===== src/rtl/clock_period_meter.sv =====
// clock_period_meter
//
// Measures the period and high time of a slow, asynchronous clock-like input
// in MasterClock cycles. The input is brought into the MasterClock domain
// through a two-flop synchronizer. A third flop keeps the previous sample so
// that rising and falling edges can be detected.
//
// One measurement is published per input period. PeriodCycles, HighCycles and
// PeriodNs update together, and MeasureValid pulses for one cycle when they
// change. If no rising edge arrives within TimeoutCycles, the sticky Stalled
// flag is raised and the meter re-arms. It then waits for two fresh rising
// edges before it publishes again.

module clock_period_meter #(
    parameter int unsigned MasterPeriod  = 8,
    parameter int unsigned CountWidth    = 32,
    parameter int unsigned TimeoutCycles = 125_000_000
) (
    input  logic                  MasterClock,
    input  logic                  Reset,
    input  logic                  Enable,
    input  logic                  MeasuredClock,
    output logic [CountWidth-1:0] PeriodCycles,
    output logic [CountWidth-1:0] HighCycles,
    output logic [CountWidth-1:0] PeriodNs,
    output logic                  MeasureValid,
    output logic                  Stalled
);

    // FSM encoding: armed-and-waiting versus actively timing a period.
    localparam logic [0:0] WAIT_FIRST = 1'b0;
    localparam logic [0:0] MEASURING  = 1'b1;

    localparam logic [CountWidth-1:0] TIMEOUT      = CountWidth'(TimeoutCycles);
    localparam logic [CountWidth-1:0] PERIOD_SCALE = CountWidth'(MasterPeriod);
    localparam logic [CountWidth-1:0] CNT_ONE      = CountWidth'(1);

    // Synchronizer chain: sync_meta may go metastable; sync_stable is the
    // first sample trusted by the logic; sync_hist is the previous value.
    logic sync_meta;
    logic sync_stable;
    logic sync_hist;

    // Edge and control decodes.
    logic rise;
    logic fall;
    logic measuring;
    logic publish;
    logic timeout_hit;

    // Measurement state.
    logic [0:0]            state;
    logic [CountWidth-1:0] cnt;
    logic [CountWidth-1:0] high_latch;

    // Bring the asynchronous input into the MasterClock domain and keep one
    // extra sample of history for edge detection. This chain keeps running
    // while Enable is low, so an edge already present at re-enable is seen.
    always_ff @(posedge MasterClock) begin
        // NOTE: state elements take non-blocking assignments so that every
        // flop samples the pre-edge value of its neighbour; with blocking
        // assignments the three stages would collapse into one.
        if (Reset) begin
            sync_meta   <= 1'b0;
            sync_stable <= 1'b0;
            sync_hist   <= 1'b0;
        end else begin
            sync_meta   <= MeasuredClock;
            sync_stable <= sync_meta;
            sync_hist   <= sync_stable;
        end
    end

    // Decode edges, and decide whether this cycle publishes or times out.
    // A rise that coincides with the counter reaching TIMEOUT wins, so a
    // period of exactly TimeoutCycles is still reported.
    always_comb begin
        rise        = sync_stable & ~sync_hist;
        fall        = ~sync_stable & sync_hist;
        measuring   = (state == MEASURING);
        publish     = Enable & measuring & rise;
        timeout_hit = Enable & measuring & ~rise & (cnt == TIMEOUT);
    end

    // Run the FSM and the period counter. cnt is 1 on the cycle after a
    // rise, so the next rise P cycles later sees cnt == P.
    always_ff @(posedge MasterClock) begin
        if (Reset) begin
            state <= WAIT_FIRST;
            cnt   <= '0;
        end else if (!Enable) begin
            state <= WAIT_FIRST;
            cnt   <= '0;
        end else if (rise) begin
            state <= MEASURING;
            cnt   <= CNT_ONE;
        end else if (!measuring || timeout_hit) begin
            state <= WAIT_FIRST;
            cnt   <= '0;
        end else if (cnt != TIMEOUT) begin
            cnt <= cnt + CNT_ONE;
        end
    end

    // Capture the high time on each falling edge. While the meter is waiting
    // for its first rise, cnt is 0, and so a fall there records 0.
    always_ff @(posedge MasterClock) begin
        if (Reset || !Enable) begin
            high_latch <= '0;
        end else if (fall) begin
            high_latch <= cnt;
        end
    end

    // Publish a measurement on each rise while measuring. Also maintain the
    // sticky stall flag. The published values hold across stalls and across
    // disabled periods.
    always_ff @(posedge MasterClock) begin
        if (Reset) begin
            PeriodCycles <= '0;
            HighCycles   <= '0;
            PeriodNs     <= '0;
            MeasureValid <= 1'b0;
            Stalled      <= 1'b0;
        end else begin
            MeasureValid <= publish;
            if (publish) begin
                PeriodCycles <= cnt;
                HighCycles   <= high_latch;
                PeriodNs     <= cnt * PERIOD_SCALE;
                Stalled      <= 1'b0;
            end else if (timeout_hit) begin
                Stalled <= 1'b1;
            end
        end
    end

endmodule


===== config.mk =====
export PLATFORM = asap7
export DESIGN_NAME = clock_period_meter
export DESIGN_NICKNAME = d
export VERILOG_FILES = /design/src/rtl/clock_period_meter.sv
export SDC_FILE = /design/constraint.sdc
export NUM_CORES = 1
export LEC_CHECK = 0
export BUFFER_PORTS_ARGS = -buffer_cell BUFx2_ASAP7_75t_R
export CORE_MARGIN = 1.5
export CORE_UTILIZATION = 25
export CORNER = WC
export CTS_CLUSTER_SIZE = 8
export DETAILED_ROUTE_END_ITERATION = 10
export PLACE_DENSITY = 0.51
export SETUP_SLACK_MARGIN = 10.0
export SLEW_MARGIN = 30
export SYNTH_ARGS = -nofsm -noshare
export SYNTH_HDL_FRONTEND = slang
export SYNTH_SLANG_ARGS = --single-unit

===== constraint.sdc =====
# times in ps, capacitances in fF
create_clock -name MasterClock -period 670 [get_ports MasterClock]
set_input_delay 33.5 -clock MasterClock [delete_from_list [all_inputs] [get_ports MasterClock]]
set_output_delay 33.5 -clock MasterClock [all_outputs]
set_load 1 [all_outputs]

==> results by group, run 1 <==
Power and ir drop
  • Clock share of power: 0.522
  • Combinational share of power: 0.022
  • Power Density: 4480 nW/um2
  • Flop pwr share: 0.457
  • Internal Dissipation: 334 uW
  • Sw Pwr: 78.7 uW
  • Sw Ratio: 0.190
  • VDD IR max: 0.00173 V
  • Lkg Pwr: 1.27 uW

Layout
  • Number of diodes: 0
  • Area of the multi-input gates: 30.3 um2
  • P&R area growth vs syn: 12.6%
  • Register area: 39.1 um2
  • Layout fillers: 1494
  • Share of cells above drive strength 1: 0.324
  • Post-Layout Cell Count: 787
  • # nets final: 646

STA
  • Skew final: 7.57 ps
  • Rel. slew slack: 0.343
  • RSZ-0062 raised after global routing: false
  • Final setup violation count: 0
  • Slew Limit Fails: 0
  • Final TNS setup: 0 ps
  • Final hold violation count: 0
  • Setup ws final: 147 ps
  • FMAX: 1910 MHz
  • Final critical-path required period: 523 ps
  • Worst-margin pin slew: 210 ps
  • Fin crit share: 0.780

Die
  • Initial Util: 0.255
  • Die outline width: 21.1 um
  • Chip height: 21.1 um
  • Die area: 446 um2
  • Row count: 66
  • IO Pins: 102
  • Area of the core: 322 um2

Clock tree
  • Post-CTS repair timing setup buffer count: 0
  • Post-CTS resize count: 0
  • Htree depth: 4
  • Hold buffer count at cts: 7
  • Clock tree root driver cell: BUFx4
  • Worst-Skew Late Latency: 123 ps
  • Clock buffer count from CTS: 17
  • CTS sink count: 134
  • Clock-pin slew on the worst setup and hold paths: 23 ps
  • CTS max path bufs: 2
  • CTS tree: done

Placed design
  • Dpl cells: 748
  • # port buffers: 98
  • Final HPWL DP: 1180 um
  • GPL Wtd Cong: 0.561
  • Setup WS pre-CTS: 149 ps

Global routing
  • GRT Residual Overflow: 0
  • Global-route wire length before repair: 2630 um
  • Largest net degree at the start of global routing: 42
  • GRT Total Usage: 0.0459
  • Vias in the first global route: 4731

Routing
  • Final WL: 1690 um
  • Vias per cell: 6.45
  • WL M3: 762 um
  • DRT Pass-1 Iters: 4
  • Drc violations: 0
  • Detail Route Antenna Nets: 0
  • M4 wire len: 104 um
  • Wire length per cell: 2.15 um
  • M2 Routed Length: 779 um
  • Initial drt markers: 72
  • Vias post-DR: 5080

Setup path
  • Crit path required time: 768 ps
  • CP max-delay cell: DFFHQNx1
  • Worst setup path class: reg2reg
  • Max stage delay on crit path: 116 ps
  • Startpoint types: flip-flop
  • Setup crit end kind: flip-flop
  • CP bufs+invs: 0
  • Critical path's top delay family: simple AND/OR/NAND/NOR gates
  • CP cell instances: OR5x2 > OR4x2 > OR3x1 > XNOR2x2 > AND3x1
  • Crit path DAT: 621 ps
  • CP max FO: 12

Yosys
  • Yosys reg bits: 134
  • Synthesized area: 82.1 um2
  • Post-synth top flop: DFFHQNx1
  • Seq/Total Area, Yosys: 0.476
  • Synth cell types: 29
  • Mapped Cells: 617
  • Yosys warnings: 1
  • Synth async-reset ratio: 0
  • Syn avg cell area: 0.133 um2

Worst hold path
  • HP Class: in2reg

Run status
  • Outcome: completed

Job
  • Max-Cap Viols: 0
==> worst reg2reg max path: stages (launching register included) <==
cell,delay [ps]
DFFHQNx1,116
OR5x2,106
OR4x2,106
OR3x1,82
XNOR2x2,53
AND3x1,36
==> flip-flops by register name (all words and copies together) (netlist names) <==
register,cells
high_latch,32
Stalled,1
sync_stable,1
MeasureValid,1
sync_meta,1
HighCycles,32
PeriodCycles,32
measuring,1
sync_hist,1
cnt,32
==> cell type report <==
type / count / share of cell area
Inverter: 106 / 0.0502
Sequential cell: 134 / 0.423
Clock buffer: 30 / 0.0642
Multi-Input combinational cell: 267 / 0.328
Tie cell: 3 / 0.00142
Tap cell: 132 / 0.0416
Timing Repair Buffer: 113 / 0.0905
Clock inverter: 2 / 0.00158
==> kinds of logic (layout without fill, tap and decap cells) <==
family / after synthesis / in the layout / synth area share
buffers and inverters: 215 / 251 / 0.154
AO/OA/AOI/OAI: 111 / 111 / 0.180
flip-flops: 134 / 134 / 0.476
other: 1 / 3 / 0.000533
AND/OR/NAND/NOR: 148 / 148 / 0.173
XOR/XNOR: 8 / 8 / 0.0156
==> per-layer routing <==
layer	GRT usage	vias up	part of all wire
M6	0	0	0
M5	0.0120	0	0.027
M3	0.0846	206	0.45
M4	0.0193	64	0.062
M2	0.109	2760	0.46
M7	0	-	0
M1	-	2050	-
==> final timing paths <==
| path | start | end | cells past startpoint | slack [ps] |
|---|---|---|---|---|
| hold reg to reg | sync_meta | sync_stable | 1 | 68 |
| setup reg to reg | cnt[0] | cnt[20] | 5 | 147 |
| hold / removal | Reset | sync_stable | 5 | 2 |
| setup / recovery | cnt[0] | cnt[20] | 5 | 147 |
==> cell usage in the layout, fill, tap and decap left out, types with 3 or more instances in the layout <==
master    netlist  layout
OAI21x1         9       9
AND3x1         10      10
AND4x2          6       6
TIELOx1         1       3
OR3x1          16      16
BUFx24          0       3
INVx1         106     106
BUFx4f          0       3
AND4x1         26      26
OR2x4           3       3
OA211x2        32      32
OAI22x1        65      65
AND5x1          4       4
DFFHQNx1      134     134
AND2x2          4       4
OR5x1           4       4
XNOR2x2         7       7
NAND2x1        48      48
OR4x1          13      13
OR2x2           8       8
BUFx10          0      19
BUFx2         107     113
==> power by group through the flow <==
| stage | registers, uW | clock network, uW | logic (uW) |
|---|---|---|---|
| after floorplan | 195 | 0 | 8.40 |
| after global placement | 195 | 0 | 8.55 |
| after detailed placement | 195 | 0 | 8.54 |
| after CTS | 189 | 219 | 9.10 |
| after global routing | 189 | 225 | 9.54 |
| final | 189 | 216 | 8.97 |
==> metrics by stage <==
step                total power [uW]  hold slack, ps  utilization  instance area, um2
global placement                 204            62.2        0.266                85.8
global route                     424            1.79        0.287                92.4
finish                           414            2.49        0.287                92.4
floorplan                        204            26.3            -                82.2
detailed placement               204            61.9        0.266                85.8
CTS                              417            1.77        0.287                92.4
==> cells in the mapped netlist (6+ instances only) <==
library cell  number  area [um2]
OR4x1             13        1.33
OAI22x1           65        9.48
OR2x2              8       0.700
OR3x1             16        1.40
INVx1            106        4.64
AND4x1            26        2.65
NAND2x1           48        4.20
XNOR2x2            7        1.12
AND3x1            10       0.875
OA211x2           32        3.73
BUFx2            107        7.80
DFFHQNx1         134        39.1
AND4x2             6       0.700
OAI21x1            9        1.05
No activity file was read; power rests on OpenSTA's default activity.
==> inputs of run 2 (changes only) <==
==> constraint.sdc (replaced) <==
# times in ps, capacitances in fF
create_clock -name MasterClock -period 522 [get_ports MasterClock]
set_input_delay 26.1 -clock MasterClock [delete_from_list [all_inputs] [get_ports MasterClock]]
set_output_delay 26.1 -clock MasterClock [all_outputs]
set_load 1 [all_outputs]
==> results by group, run 2 (same netlist as run 1, synthesis figures left out) <==
Clock tree
  • Htree depth: 4 (unchanged)
  • Clock buffer count from CTS: 17 (unchanged)
  • CTS max path bufs: 2 (unchanged)
  • Clock tree root driver cell: BUFx4 (unchanged)
  • CTS tree: done (unchanged)
  • Worst-Skew Late Latency: 124 ps (was 123 ps)
  • Clock-pin slew on the worst setup and hold paths: 23 ps (about the same)
  • CTS sink count: 134 (unchanged)
  • Post-CTS repair timing setup buffer count: 0 (unchanged)

Global routing
  • Vias in the first global route: 4919 (was 4731)
  • Largest net degree at the start of global routing: 40 (was 42)
  • Global-route wire length before repair: 2680 um (was 2630 um)
  • GRT Residual Overflow: 0 (unchanged)
  • GRT Total Usage: 0.0470 (was 0.0459)

Placed design
  • # port buffers: 98 (unchanged)
  • Final HPWL DP: 1210 um (was 1180 um)
  • Setup WS pre-CTS: 37.5 ps (was 149 ps)
  • GPL Wtd Cong: 0.534 (was 0.561)

Layout
  • Layout fillers: 1491 (was 1494)
  • Most common cell after layout, fill and taps aside: DFFHQNx1 (unchanged)
  • Register area: 39.1 um2 (unchanged)
  • Commonest non-fill, non-tap cells in the layout: DFFHQNx1 (134), BUFx2 (128), INVx1 (106), OAI22x1 (65), NAND2x1 (48) (was DFFHQNx1 (134), BUFx2 (113), INVx1 (106), OAI22x1 (65), NAND2x1 (48))
  • P&R area growth vs syn: 15.0% (was 12.6%)
  • Share of cells above drive strength 1: 0.346 (was 0.324)
  • Number of diodes: 0 (unchanged)
  • Area of the multi-input gates: 30.3 um2 (unchanged)
  • # nets final: 668 (was 646)

Die
  • Die area: 446 um2 (unchanged)
  • Initial Util: 0.255 (unchanged)
  • Area of the core: 322 um2 (unchanged)
  • Die outline width: 21.1 um (unchanged)
  • Chip height: 21.1 um (unchanged)
  • Row count: 66 (unchanged)
  • IO Pins: 102 (unchanged)

Setup path
  • Setup crit end kind: flip-flop (unchanged)
  • Startpoint types: flip-flop (unchanged)
  • Worst setup path class: reg2reg (unchanged)
  • Crit path DAT: 589 ps (was 621 ps)
  • Crit path required time: 623 ps (was 768 ps)
  • CP max FO: 12 (unchanged)
  • CP max-delay cell: OR4x2 (was DFFHQNx1)
  • Reg2Reg Depth: 5 (unchanged)
  • CP cell instances: OR5x2 > OR4x2 > OR3x1 > XNOR2x2 > AND3x1 (unchanged)
  • Flop-to-flop setup slack: 34 ps (was 147 ps)
  • Max stage delay on crit path: 107 ps (was 116 ps)

Routing
  • Final WL: 1710 um (was 1690 um)
  • Initial drt markers: 123 (was 72)
  • Detail Route Antenna Nets: 0 (unchanged)
  • Drc violations: 0 (unchanged)
  • Wire length per cell: 2.11 um (was 2.15 um)
  • Vias per cell: 6.44 (was 6.45)
  • DRT Pass-1 Iters: 3 (was 4)
  • Vias post-DR: 5213 (was 5080)

Power and ir drop
  • Lkg Pwr: 1.31 uW (was 1.27 uW)
  • VDD IR max: 0.00156 V (was 0.00173 V)
  • Power Density: 5700 nW/um2 (was 4480 nW/um2)

STA
  • Final critical-path required period: 488 ps (was 523 ps)
  • FMAX: 2050 MHz (was 1910 MHz)
  • Slew Limit Fails: 0 (unchanged)
  • Setup ws final: 33.8 ps (was 147 ps)
  • Final hold violation count: 0 (unchanged)
  • Final TNS setup: 0 ps (unchanged)
  • Skew final: 7.73 ps (was 7.57 ps)
  • Rel. slew slack: 0.456 (was 0.343)
  • Worst-margin pin slew: 174 ps (was 210 ps)
  • RSZ-0062 raised after global routing: false (unchanged)
  • Fin crit share: 0.935 (was 0.780)
  • Final setup violation count: 0 (unchanged)

Worst hold path
  • WHS Path Cells: 5 (unchanged)
  • HP Class: in2reg (unchanged)

Run status
  • Outcome: completed (unchanged)

Job
  • Max-Cap Viols: 0 (unchanged)
==> run 2: path summary, 6_finish.rpt <==
check	start	end
max	cnt[3]	cnt[20]
min	MeasuredClock	sync_meta
max reg2reg	cnt[3]	cnt[20]
min reg2reg	sync_meta	sync_stable
==> run 2: per-layer routing <==
metal / wire, um / vias up / part of all wire / global-route usage
M7: 0 / - / 0 / 0
M6: 0 / 0 / 0 / 0
M5: 50 / 0 / 0.029 / 0.0142
M4: 117 / 75 / 0.069 / 0.0205
M3: 787 / 238 / 0.46 / 0.0857
M2: 752 / 2806 / 0.44 / 0.110
M1: - / 2094 / - / -
==> run 2: final cells by class <==
cell class	count	share of cell area
clock buffers	27	0.0615
clock inverters	5	0.00479
inverters	106	0.0491
multi-input cells	267	0.321
flip-flops and latches	134	0.414
well taps	132	0.0408
tie cells	3	0.00139
repair buffers	135	0.108
==> run 2: through the flow <==
stage / instance area (um2) / util / hold slack [ps] / total power (uW) / instances
after floorplan: 82.2 / - / 18.9 / 261 / 619
after global placement: 87.4 / 0.271 / 54.2 / 262 / 767
after detailed placement: 87.4 / 0.271 / 55.6 / 262 / 767
after CTS: 94.4 / 0.293 / 6.44 / 543 / 809
after global routing: 94.4 / 0.293 / 3.53 / 552 / 809
final: 94.4 / 0.293 / 10.7 / 538 / 809
==> run 2: timing repair <==
action                     4_1_cts  5_1_grt
setup endpoints to repair        0        0
hold buffers                    10        0
hold endpoints to repair        11        0
gates resized for setup          0        0
==> run 2: power breakdown <==
group / internal [uW] / switching (uW)
Combinational: 3.74 / 7.39
Sequential: 241 / 0.839
Clock: 186 / 97.6
==> run 2: worst max-delay path: cells and delay by family (launching register included) <==
family                    cells  cell delay (ps)
xor gates and xnor gates      1               53
and+or+nand+nor               4              328
DFF                           1               81
